--- src/rtl/inst_fetch_if.sv ---
// Fetch-stage bundle: downstream control, instruction-memory port and the
// instruction handed downstream.
interface inst_fetch_if;
    logic        stall;
    logic        redirect;
    logic [29:0] redirect_pc;
    logic [29:0] imem_addr;
    logic [31:0] imem_inst;
    logic [31:0] if_inst;
    logic [31:0] if_pc;
    logic        if_valid;
    logic [31:0] fetch_count;

    // master: the fetch unit; slave: pipeline plus instruction memory
    modport master (
        input  stall, redirect, redirect_pc, imem_inst,
        output imem_addr, if_inst, if_pc, if_valid, fetch_count
    );
    modport slave (
        output stall, redirect, redirect_pc, imem_inst,
        input  imem_addr, if_inst, if_pc, if_valid, fetch_count
    );
endinterface

--- src/rtl/inst_fetch.sv ---
// Instruction fetch stage driving a synchronous-read instruction memory.
// pc_r tracks the memory's address register so if_pc always matches imem_inst.
module inst_fetch (
    input  logic          clk,
    input  logic          rst,
    inst_fetch_if.master  bus
);

    localparam logic [1:0] StBoot      = 2'd0;
    localparam logic [1:0] StRun       = 2'd1;
    localparam logic [1:0] StHoldRedir = 2'd2;

    logic [1:0]  state_q, state_d;
    logic [29:0] pc_r;
    logic [29:0] pend_pc, pend_pc_d;
    logic [29:0] next_addr;
    logic [31:0] fetch_count_q;
    logic        valid;

    always_comb begin
        state_d   = state_q;
        pend_pc_d = pend_pc;
        next_addr = pc_r;
        unique case (state_q)
            StBoot: begin
                next_addr = 30'd0;
                state_d   = StRun;
            end
            StRun: begin
                if (!bus.stall) begin
                    next_addr = bus.redirect ? bus.redirect_pc : pc_r + 30'd1;
                end else if (bus.redirect) begin
                    // Memory must keep re-reading the held instruction; park the target.
                    pend_pc_d = bus.redirect_pc;
                    state_d   = StHoldRedir;
                end
            end
            StHoldRedir: begin
                if (bus.stall) begin
                    if (bus.redirect) pend_pc_d = bus.redirect_pc;
                end else begin
                    next_addr = bus.redirect ? bus.redirect_pc : pend_pc;
                    state_d   = StRun;
                end
            end
            default: begin
                next_addr = 30'd0;
                state_d   = StBoot;
            end
        endcase
    end

    assign valid = (state_q == StRun) || (state_q == StHoldRedir);

    always_ff @(posedge clk or posedge rst) begin
        if (rst) begin
            state_q       <= StBoot;
            pc_r          <= 30'd0;
            pend_pc       <= 30'd0;
            fetch_count_q <= 32'd0;
        end else begin
            state_q <= state_d;
            pc_r    <= next_addr;
            pend_pc <= pend_pc_d;
            if (valid && !bus.stall) fetch_count_q <= fetch_count_q + 32'd1;
        end
    end

    assign bus.imem_addr   = next_addr;
    assign bus.if_valid    = valid;
    assign bus.if_inst     = valid ? bus.imem_inst : 32'h0000_0000;
    assign bus.if_pc       = {pc_r, 2'b00};
    assign bus.fetch_count = fetch_count_q;

endmodule

--- src/flat_wrapper.sv ---
// flat-port wrapper written by rule: the top's interface ports become plain ports
module inst_fetch_flat 
  (clk, rst, bus_stall, bus_redirect, bus_redirect_pc, bus_imem_inst, bus_imem_addr, bus_if_inst, bus_if_pc, bus_if_valid, bus_fetch_count);
  inst_fetch_if bus_i ();
  input  logic clk;
  input  logic rst;
  input wire logic [$bits(bus_i.stall)-1:0] bus_stall;
  input wire logic [$bits(bus_i.redirect)-1:0] bus_redirect;
  input wire logic [$bits(bus_i.redirect_pc)-1:0] bus_redirect_pc;
  input wire logic [$bits(bus_i.imem_inst)-1:0] bus_imem_inst;
  output wire logic [$bits(bus_i.imem_addr)-1:0] bus_imem_addr;
  output wire logic [$bits(bus_i.if_inst)-1:0] bus_if_inst;
  output wire logic [$bits(bus_i.if_pc)-1:0] bus_if_pc;
  output wire logic [$bits(bus_i.if_valid)-1:0] bus_if_valid;
  output wire logic [$bits(bus_i.fetch_count)-1:0] bus_fetch_count;
  assign bus_i.stall = bus_stall;
  assign bus_i.redirect = bus_redirect;
  assign bus_i.redirect_pc = bus_redirect_pc;
  assign bus_i.imem_inst = bus_imem_inst;
  assign bus_imem_addr = bus_i.imem_addr;
  assign bus_if_inst = bus_i.if_inst;
  assign bus_if_pc = bus_i.if_pc;
  assign bus_if_valid = bus_i.if_valid;
  assign bus_fetch_count = bus_i.fetch_count;
  inst_fetch u_core (.clk(clk), .rst(rst), .bus(bus_i));
endmodule
--- config.mk ---
export PLATFORM = asap7
export DESIGN_NAME = inst_fetch_flat
export DESIGN_NICKNAME = d
export VERILOG_FILES = /design/src/rtl/inst_fetch_if.sv /design/src/rtl/inst_fetch.sv /design/src/flat_wrapper.sv
export SDC_FILE = /design/constraint.sdc
export NUM_CORES = 1
export LEC_CHECK = 0
export BUFFER_PORTS_ARGS = -buffer_cell BUFx2_ASAP7_75t_R
export CAP_MARGIN = 20
export CORE_MARGIN = 1.5
export CORE_UTILIZATION = 48
export CORNER = WC
export CTS_CLUSTER_SIZE = 10
export DETAILED_ROUTE_END_ITERATION = 10
export PLACE_DENSITY = 0.75
export SLEW_MARGIN = 20
export SYNTH_ARGS = -nofsm -noshare
export SYNTH_HDL_FRONTEND = slang
export SYNTH_SLANG_ARGS = --single-unit
--- constraint.sdc ---
# times in ps, capacitances in fF
create_clock -name clk -period 580 [get_ports clk]
set_input_delay 29 -clock clk [delete_from_list [all_inputs] [get_ports clk]]
set_output_delay 29 -clock clk [all_outputs]
set_load 2 [all_outputs]
Yosys cells after proc, flatten, opt, wreduce, memory -nomap -nowiden
Cells that the tools add are included.
- add/subtract/negate cells: 2
- equal/unequal tests: 5
- multiplexer cells: 10
- reduce and logical (&&, ||, !) cells: 7
- operators with widths (cell ; number):
    30-bit 2-to-1 mux ; 4
    30-bit case mux with 2 select lines ; 1
    32-bit by 1-bit adder with 32-bit output (second input constant) ; 1
    32-bit 2-to-1 mux ; 1
    30-bit by 1-bit adder with 30-bit output (second input constant) ; 1
    2-bit 2-to-1 mux ; 3
    2-bit != test (second input constant) ; 3
    2-bit case mux with 3 select lines ; 1
    3-bit AND reduction ; 1
    2-bit by 1-bit == test with 1-bit output (second input constant) ; 1
    2-bit == test (second input constant) ; 1
    2-bit zero test ; 1
    2-bit AND reduction ; 1
    2-bit OR reduction ; 1
    1-bit logical AND ; 1
    1-bit zero test ; 1
    1-bit logical OR ; 1
- register bits: 94
- input port bits: 66
- output and inout bits: 127
- word-level logic and storage cells: 28

Longest topological paths before layout
Gate-level depths: netlist of run 1.
- depth after elaboration: 4
- gate-level depth with buffers: 8
- mapped depth without buffers: 5

Worst setup path before layout of run 1
Ideal clock, no wire load.
- path kind: flip-flop to flip-flop
- start point: register u_core.state_q[1]
- end point: register u_core.fetch_count_q[18] (netlist: u_core.bus.fetch_count[18])
- library setup time: 38.1 ps
- arrival: 485.4 ps
- required time: 541.9 ps
- slack: 56.5 ps
- stages on the path, launching flop included: 7
- path buffers: 1
- period minus slack after synthesis: 523.5 ps
- cell sequence: DFFASRHQNx1 > XNOR2x1 > OR5x1 > BUFx6f > OR5x2 > OR5x1 > XNOR2x1
- longest elaborated chain between the ends: 3
- elaborated cells on any way between the ends: 4
- classes of those cells: eq/ne (2); reduce/logical (2)
- RTL lines (what ; RTL line ; text):
    from (decl) ; inst_fetch.sv:13 ; logic [1:0] state_q, state_d;
    from (signal assigned) ; inst_fetch.sv:57 ; state_q <= StBoot;
    from (signal assigned) ; inst_fetch.sv:62 ; state_q <= state_d;
    2-bit by 1-bit == test with 1-bit output / 2-bit == test (equally long branches) ; inst_fetch.sv:53 ; assign valid = (state_q == StRun) || (state_q == StHoldRedir);
    1-bit logical OR * ; inst_fetch.sv:53 ;
    1-bit logical AND * ; inst_fetch.sv:65 ; if (valid && !bus.stall) fetch_count_q <= fetch_count_q + 32'd1;
    to (signal assigned) ; inst_fetch.sv:65 ;
    to (decl) ; inst_fetch.sv:17 ; logic [31:0] fetch_count_q;
Mark *: on every way between the ends. The rest lies on a longest branch, timed or not.
A chain may end at the register's enable or synchronous reset.

Final worst setup path of run 1
- start point: register u_core.pc_r[0]
- end point: output bus_imem_addr[28]
- longest elaborated chain between the ends: 4
- RTL lines (what ; RTL line ; text):
    from (decl) ; inst_fetch.sv:14 ; logic [29:0] pc_r;
    from (signal assigned) ; inst_fetch.sv:63 ; pc_r <= next_addr;
    30-bit by 1-bit adder with 30-bit output ; inst_fetch.sv:31 ; next_addr = bus.redirect ? bus.redirect_pc : pc_r + 30'd1;
    30-bit 2-to-1 mux ; inst_fetch.sv:31 ;
    30-bit 2-to-1 mux ; inst_fetch.sv:30 ; if (!bus.stall) begin
    30-bit case mux with 2 select lines ; inst_fetch.sv:24 ; unique case (state_q)
    to (decl) ; flat_wrapper.sv:11 ; output wire logic [$bits(bus_i.imem_addr)-1:0] bus_imem_addr;
Every way passes these cells.

==> results of run 1 <==
-- repair_timing --
item,CTS,global route
endpoints found under the hold margin,107,14
gates cloned,1,0
pin swaps,18,19
setup buffers,26,16
hold buffers,45,2
endpoints found under the setup margin,23,26
resized for setup,31,9
-- worst paths after layout --
check / startpoint / endpoint / slack [ps] / cells past startpoint
setup / recovery: u_core.pc_r[0] / bus_imem_addr[28] / -33 / 6
hold / removal: bus_redirect_pc[0] / u_core.pend_pc[0] / 8 / 4
setup reg to reg: u_core.bus.fetch_count[16] / u_core.bus.fetch_count[31] / 60 / 5
hold reg to reg: u_core.bus.fetch_count[21] / u_core.bus.fetch_count[21] / 89 / 1
max in group asynchronous: rst / u_core.pend_pc[15] / 363 / 8
min in group asynchronous: rst / u_core.pend_pc[17] / 12 / 5
-- cells in the final DEF (no fill, tap or decap), types with 5 or more instances in the layout --
cell type and n:
OR3x1 30, AND2x2 46, NAND2x1 40, OR2x2 12
OA21x2 40, OR5x1 11, BUFx6f 9, AO22x1 7
BUFx4 10, OA211x2 13, INVx1 69, XNOR2x2 26
OR4x1 22, NOR2x1 43, BUFx3 27, AOI21x1 9
OA31x2 5, AO32x1 17, BUFx2 268, DFFASRHQNx1 94
OAI21x1 25, AO21x1 73, TIEHIx1 94
-- stage by stage --
| stage | hold WS [ps] | total power (µW) | setup TNS [ps] |
|---|---|---|---|
| final | 8.19 | 533 | -315 |
| after global routing | 3.53 | 551 | -683 |
| after CTS | 6.17 | 529 | -293 |
| after detailed placement | 68.0 | 430 | 0 |
| after global placement | 67.6 | 429 | 0 |
| after floorplan | 39.6 | 364 | 0 |
-- layer usage --
layer	share of wire (%)	track usage, %	routed length [µm]	vias up
M1	-	-	-	2906
M2	36	22.8	849	4181
M3	48	19.8	1130	615
M4	11	2.96	265	146
M5	4.9	3.43	117	0
M6	0	0	0	0
M7	0	0	0	-
-- worst min-delay path: cells and delay by family --
family,cells,cell delay [ps]
compound gates,1,30
buf+inv,3,78
-- state kept, by name, indices dropped and copies added (netlist names) --
| signal | flops |
|---|---|
| u_core.bus.fetch_count | 32 |
| u_core.pc_r | 30 |
| u_core.pend_pc | 30 |
| u_core.state_q | 2 |
-- kinds of logic after synthesis --
family	after synthesis	share of synthesized area, %
and+or+nand+nor	215	22.1
xor gates and xnor gates	30	5.47
DFF	94	40.0
AOI/OAI and AO/OA	203	24.8
other	2	0.0983
buffers and inverters	117	7.44
-- power by group through the flow --
stage	registers [µW]	logic [µW]	clock network, µW
after floorplan	207	157	0
after global placement	208	221	0
after detailed placement	209	221	0
after CTS	204	234	91.6
after global routing	206	249	95.8
final	204	238	91.1
-- cell type report --
type                    count  area (µm²)  share of cell area, %
clock buffers              10        1.12                  0.946
clock inverters             6       0.642                  0.541
inverters                  71        3.16                   2.67
multi-input cells         448        46.7                   39.4
flip-flops and latches     94        35.6                   30.0
well taps                  98        2.86                   2.41
tie cells                  96        4.20                   3.54
repair buffers            310        24.3                   20.5
==> results.cfg, run 1 <==
[outcome]
status = finished with violations
violations = negative setup slack

[floorplanning]
dieArea_um2 = 276
io_pins = 193
num_rows = 49
coreArea_um2 = 179
die_h_um = 16.6
initial_core_util_pct = 49.6
die_w_um = 16.6

[setup_path]
crit_chain = OR5x1, OR5x1, OR4x1, OA211x2, OAI22x1, BUFx3
crit_path_top_delay_cell = DFFASRHQNx1
endpoint_kind = output pin
slowest_delay_ps = 102
path_delay_family = simple AND/OR/NAND/NOR gates
cp_num_buf_inv = 1
crit_arrival_ps = 584
worstSetupPathType = reg -> out
cpMostUsedCell = OR5x1
crit_fanout = 5
crit_required_ps = 551
critPathLaunchType = flip-flop

[route]
via_count = 7848
ant_nets = 0
drc_errors = 0
viasPerCell = 6.93
wire_per_inst_um = 2.09
drtPass1Iterations = 4
drt-total-wl_um = 2370
drtIter0Drc = 123

[yosys]
ys_seq_area_share_pct = 40.0
synthCells = 661
synth_top_area_share_pct = 40.0
yosys_warnings = 1
netlist_top_cells_count = DFFASRHQNx1 (94), AO21x1 (73), INVx1 (71)
avgSynthCellArea_um2 = 0.135
netlist_area_um2 = 89.0
async_flop_share_pct = 100
synth.most_common_cell = DFFASRHQNx1
post-synth-top-area-cell = DFFASRHQNx1
synth_cell_type_count = 35
ys_top_cells_by_area = DFFASRHQNx1 (40%), AO21x1 (7.2%), XNOR2x2 (4.7%)
ys_seq_elements = 94
ys.flop_type = DFFASRHQNx1

[pwr]
power_leakage_uw = 1.22
combPwrFrac_pct = 44.7
p_int_uw = 328
worst_ir_drop_vdd_mv = 1.43
p_per_area_nw_per_um2 = 4490
switchingPower_uw = 204
p_clk_share_pct = 17.1
switching_share_pct = 38.3
seq_power_share_pct = 38.3

[placement]
io_buffers = 190
post_dp_cell_area_um2 = 109
place_hpwl_um = 1730
post-place-ws_ps = 56.5
globalplace.congestion = 0.569
dpl.cell_count = 1025

[min_path]
hold_path_class = in -> reg

[timing]
period_share_pct = 106
min_period_ps = 613
hold_viol = 0
skew_ps = 7.72
slew_viol_final = 0
final-setup-viol-count = 21
fmax_ghz = 1.63
rsz0062_at_grt = true
tightest_slew_ps = 240
worst_slack_ps = -33.0
max_slew_margin_pct = 25.1

[cells_and_area]
stdcell_area_um2 = 119
area_growth_syn_to_layout_pct = 33.3
fillers = 982
final_cells = 1133
drive_gt1_share_pct = 46.5
num-nets-final = 1096
n_antenna_cell = 0
utilization_pct = 66.2

[global_routing]
gr-total-overflow = 0
grt_pass1_vias = 7064
grt_usage_pct = 10.0
grt_pass1_wl_um = 3660
grt_max_degree = 72

[cts]
cts_buffers = 9
cts.sinks = 94
cts_tree = built
cts.htree.levels = 3
worstSkewPairLatency_ps = 100
clockRootBuffer = BUFx4
clock_path_buffers = 2
cts.clk_slew.worst_paths_ps = 46

[job]
drv_cap = 0
(Power assumes the default switching activity.)
==> inputs of run 2 (changes only) <==
REMOVE_ABC_BUFFERS = 1   (was default)
clock period = 700 ps   (was 580 ps; I/O delays follow)
==> results.cfg, run 2 (synthesis gave the netlist of run 1 again) <==
[cells_and_area]
area_growth_syn_to_layout_pct = 27.0
multi_input_area_um2 = 46.7
num-nets-final = 1035
fillers = 1044
seq_area_um2 = 35.6
final_common_cell = BUFx2
largest_reg_flops = 32
final_cell_mix = BUFx2 (242), DFFASRHQNx1 (94), TIEHIx1 (94)
final_cells = 1071
n_antenna_cell = 0
utilization_pct = 63.0
drive_gt1_share_pct = 42.9

[cts]
cts.sinks = 94
cts.htree.levels = 3
cts-resized-gates = 0
cts.clk_slew.worst_paths_ps = 43
clockRootBuffer = BUFx4
worstSkewPairLatency_ps = 98
clock_path_buffers = 2
cts_tree = built
cts_buffers = 9

[global_routing]
grt_usage_pct = 9.81
grt_pass1_vias = 6700
grt_max_degree = 71
gr-total-overflow = 0
grt_pass1_wl_um = 3570

[timing]
fmax_ghz = 1.47
final-setup-viol-count = 0
min_period_ps = 680
tightest_slew_ps = 241
rsz0062_at_grt = false
hold_slack_ps = 14.0
hold_viol = 0
slew_viol_final = 0
fin_setup_tns_ps = 0
period_share_pct = 97.2
skew_ps = 7.84
max_slew_margin_pct = 24.8

[setup_path]
endpoint_kind = output pin
worstSetupPathType = reg -> out
crit_arrival_ps = 645
crit_fanout = 9
cp_num_buf_inv = 2
crit_chain = OR5x1, BUFx2, OR3x1, OR5x1, AND3x1, AO21x1, BUFx2
crit_path_top_delay_cell = DFFASRHQNx1
critPathLaunchType = flip-flop
crit_required_ps = 665
slowest_delay_ps = 121
path_delay_family = simple AND/OR/NAND/NOR gates
rrSetupSlack_ps = 127

[route]
wire_per_inst_um = 2.14
ant_nets = 0
drc_errors = 0
drtPass1Iterations = 4
via_count = 7516
viasPerCell = 7.02
drtIter0Drc = 159
drt-total-wl_um = 2300

[floorplanning]
initial_core_util_pct = 49.6
die_w_um = 16.6
io_pins = 193
coreArea_um2 = 179
num_rows = 49
dieArea_um2 = 276
die_h_um = 16.6

[placement]
place_hpwl_um = 1700
dpl.cell_count = 1005
globalplace.congestion = 0.553
io_buffers = 190

[outcome]
status = completed

[min_path]
hold_path_class = in -> reg

[pwr]
worst_ir_drop_vdd_mv = 1.20
power_leakage_uw = 1.08
p_per_area_nw_per_um2 = 3740

[job]
drv_cap = 0
## run 2: worst register-to-register path: stages (launching register included)
cell and delay [ps]:
DFFASRHQNx1 145, XNOR2x1 65, OR5x1 115, OR5x2 115, OR5x1 86, XNOR2x1 21
## run 2: what timing repair did
| item | 4_1_cts | 5_1_grt |
|---|---|---|
| endpoints found under the setup margin | 0 | 2 |
| endpoints found under the hold margin | 86 | 18 |
| hold buffers | 43 | 4 |
| setup buffers | 0 | 2 |
## run 2: path summary, 6_finish.rpt
path / from / to / cells past startpoint
min in group asynchronous: rst / u_core.pend_pc[21] / 5
hold / removal: bus_stall / u_core.pc_r[6] / 3
hold reg to reg: u_core.bus.fetch_count[27] / u_core.bus.fetch_count[27] / 1
max in group asynchronous: rst / u_core.pc_r[9] / 7
setup / recovery: u_core.pc_r[2] / bus_imem_addr[26] / 7
setup reg to reg: u_core.state_q[0] / u_core.bus.fetch_count[18] / 5
## run 2: where the power goes
group	switching, µW	internal [µW]	total, µW
registers	31.0	143	174
logic	88.1	92.5	181
clock network	45.2	22.3	67.4
## run 2: area by class of cell
class	instances	share of cell area [%]
multi-input cells	448	41.3
repair buffers	249	16.7
well taps	98	2.53
inverters	71	2.80
clock buffers	9	0.813
clock inverters	6	0.684
tie cells	96	3.71
flip-flops and latches	94	31.5
## run 2: metrics by stage
stage	instance area (µm²)	setup slack, ps	total power, µW
floorplan	89.6	1.28	295
finish	113	19.9	423
CTS	112	15.2	422
detailed placement	107	133	353
global route	113	0.901	440
global placement	107	136	352
## run 2: layer usage
metal / routed length (µm) / GRT usage [%] / part of all wire (%) / up-vias
M6: 0 / 0 / 0 / 0
M2: 889 / 23.9 / 39 / 4099
M3: 1030 / 17.9 / 45 / 552
M7: 0 / 0 / 0 / -
M5: 79 / 2.65 / 3.4 / 0
M4: 296 / 3.73 / 13 / 81
M1: - / - / - / 2784
==> inputs of run 3 (changes only) <==
PLACE_DENSITY = default   (was 0.75)
PLACE_DENSITY_LB_ADDON = 0.25   (was default)
clock period = 620 ps   (was 700 ps; I/O delays follow)
==> results.cfg, run 3 (synthesis gave the netlist of run 1 again) <==
[pwr]
worst_ir_drop_vdd_mv = 1.85
power_uw = 489
p_per_area_nw_per_um2 = 4200
power_leakage_uw = 1.15
switching_share_pct = 38.1
seq_power_share_pct = 39.3
switchingPower_uw = 186
combPwrFrac_pct = 44.5
p_int_uw = 301
p_clk_share_pct = 16.2

[cells_and_area]
fillers = 1017
drive_gt1_share_pct = 45.4
final_common_cell = BUFx2
largest_reg_flops = 32
final_cell_mix = BUFx2 (271), DFFASRHQNx1 (94), TIEHIx1 (94)
area_growth_syn_to_layout_pct = 30.7
stdcell_area_um2 = 116
num-nets-final = 1078
n_antenna_cell = 0

[setup_path]
critPathLaunchType = flip-flop
reg2reg_depth = 5
endpoint_kind = output pin
r2r_end = u_core.bus.fetch_count[18]
rrSetupSlack_ps = 65
crit_required_ps = 589
r2r-start = u_core.state_q[1]
crit_fanout = 6
crit_arrival_ps = 589
worstSetupPathType = reg -> out

[placement]
post_dp_cell_area_um2 = 107
place_hpwl_um = 1720
globalplace.congestion = 0.576
io_buffers = 190

[global_routing]
gr-total-overflow = 0
grt_usage_pct = 9.97
grt_max_degree = 72
grt_pass1_wl_um = 3640
grt_pass1_vias = 6880

[min_path]
worstHoldPathCells = 4
hold_path_class = in -> reg
holdCritStartpoint = bus_redirect_pc[27]
min_to = u_core.pend_pc[27]

[cts]
clock_path_buffers = 2
cts.sinks = 94
clockRootBuffer = BUFx4
cts.htree.levels = 3
cts_tree = built
worstSkewPairLatency_ps = 98
cts.clk_slew.worst_paths_ps = 43
cts_buffers = 9

[route]
m2_length_um = 883
highest-signal-layer = M5
m3_length_um = 1080
drtPass1Iterations = 4
drc_errors = 0
ant_nets = 0
drt-total-wl_um = 2370
viasPerCell = 7.03
wire_per_inst_um = 2.12
wl_m4_um = 316
via_count = 7840
drtIter0Drc = 188

[timing]
skew_ps = 7.08
slew_viol_final = 0
fmax_ghz = 1.61
min_period_ps = 620
fin_setup_tns_ps = 0
rsz0062_at_grt = true
tightest_slew_ps = 251
final-setup-viol-count = 0
period_share_pct = 100
hold_viol = 0
max_slew_margin_pct = 21.4

[floorplanning]
io_pins = 193
num_rows = 49
coreArea_um2 = 179
die_h_um = 16.6
dieArea_um2 = 276
initial_core_util_pct = 49.6
die_w_um = 16.6

[job]
drv_cap = 0

[outcome]
status = completed
[run 3: changes by cell type in the layout (fill, tap and decap cells not counted)]
cell,before,now
BUFx3,2,16
BUFx2,242,271
INVx5,2,1
CKINVDCx5p33,1,0
OR4x2,1,2
BUFx10,0,1
INVx3,1,4
INVx4,3,1
OR3x2,0,1
OR3x1,31,30
[run 3: per-layer routing]
layer,GRT usage [%],vias to the layer above
M5,2.85,0
M1,-,2872
M7,0,-
M6,0,0
M4,3.63,94
M3,18.5,644
M2,24.0,4230
[run 3: final cells by class]
cell class,count,area (µm²),share of cell area (%)
clock buffer,11,1.20,1.03
tie,96,4.20,3.61
inverter,71,3.16,2.72
timing repair buffer,291,22.1,19.0
sequential,94,35.6,30.6
multi-input combinational,449,46.8,40.2
tap,98,2.86,2.46
clock inverter,5,0.394,0.338
[run 3: worst max-delay path by stage]
stage               slack, ps  cells past startpoint         startpoint                 to
detailed placement         63                      6     u_core.pc_r[1]  bus_imem_addr[17]
global route              -13                      6     u_core.pc_r[0]  bus_imem_addr[29]
floorplan                 -79                      5  u_core.state_q[0]    u_core.pc_r[19]
finish                    0.2                      6     u_core.pc_r[0]  bus_imem_addr[29]
global placement           66                      6     u_core.pc_r[1]  bus_imem_addr[17]
CTS                        -2                      7     u_core.pc_r[3]   bus_imem_addr[9]
[run 3: worst max-delay path: stages, from the launching register on]
cell	delay [ps]
DFFASRHQNx1	99
OR5x1	109
OR5x1	97
OR4x1	58
OA211x2	59
OAI22x1	27
BUFx3	41
[run 3: stage by stage]
step	hold slack (ps)	cells	setup slack (ps)	util, %
CTS	7.67	1089	-1.84	63.4
detailed placement	71.1	1009	62.9	59.9
floorplan	31.6	709	-78.7	-
global route	6.52	1115	-13.5	64.9
global placement	69.5	1009	66.1	59.9
finish	12.0	1115	0.218	64.9
[run 3: power by group through the flow]
stage	registers, µW	clock network (µW)	logic, µW
after floorplan	195	0	139
after global placement	199	0	199
after detailed placement	199	0	200
after CTS	192	80.4	213
after global routing	194	84.6	228
final	192	79.4	217
[run 3: timing repair]
| action | in CTS | in global routing |
|---|---|---|
| hold endpoints to repair | 106 | 18 |
| hold buffers | 44 | 2 |
| setup buffers | 20 | 21 |
| pin swaps | 2 | 6 |
| resized for setup | 1 | 10 |
| endpoints found under the setup margin | 18 | 8 |
| gates cloned | 0 | 1 |
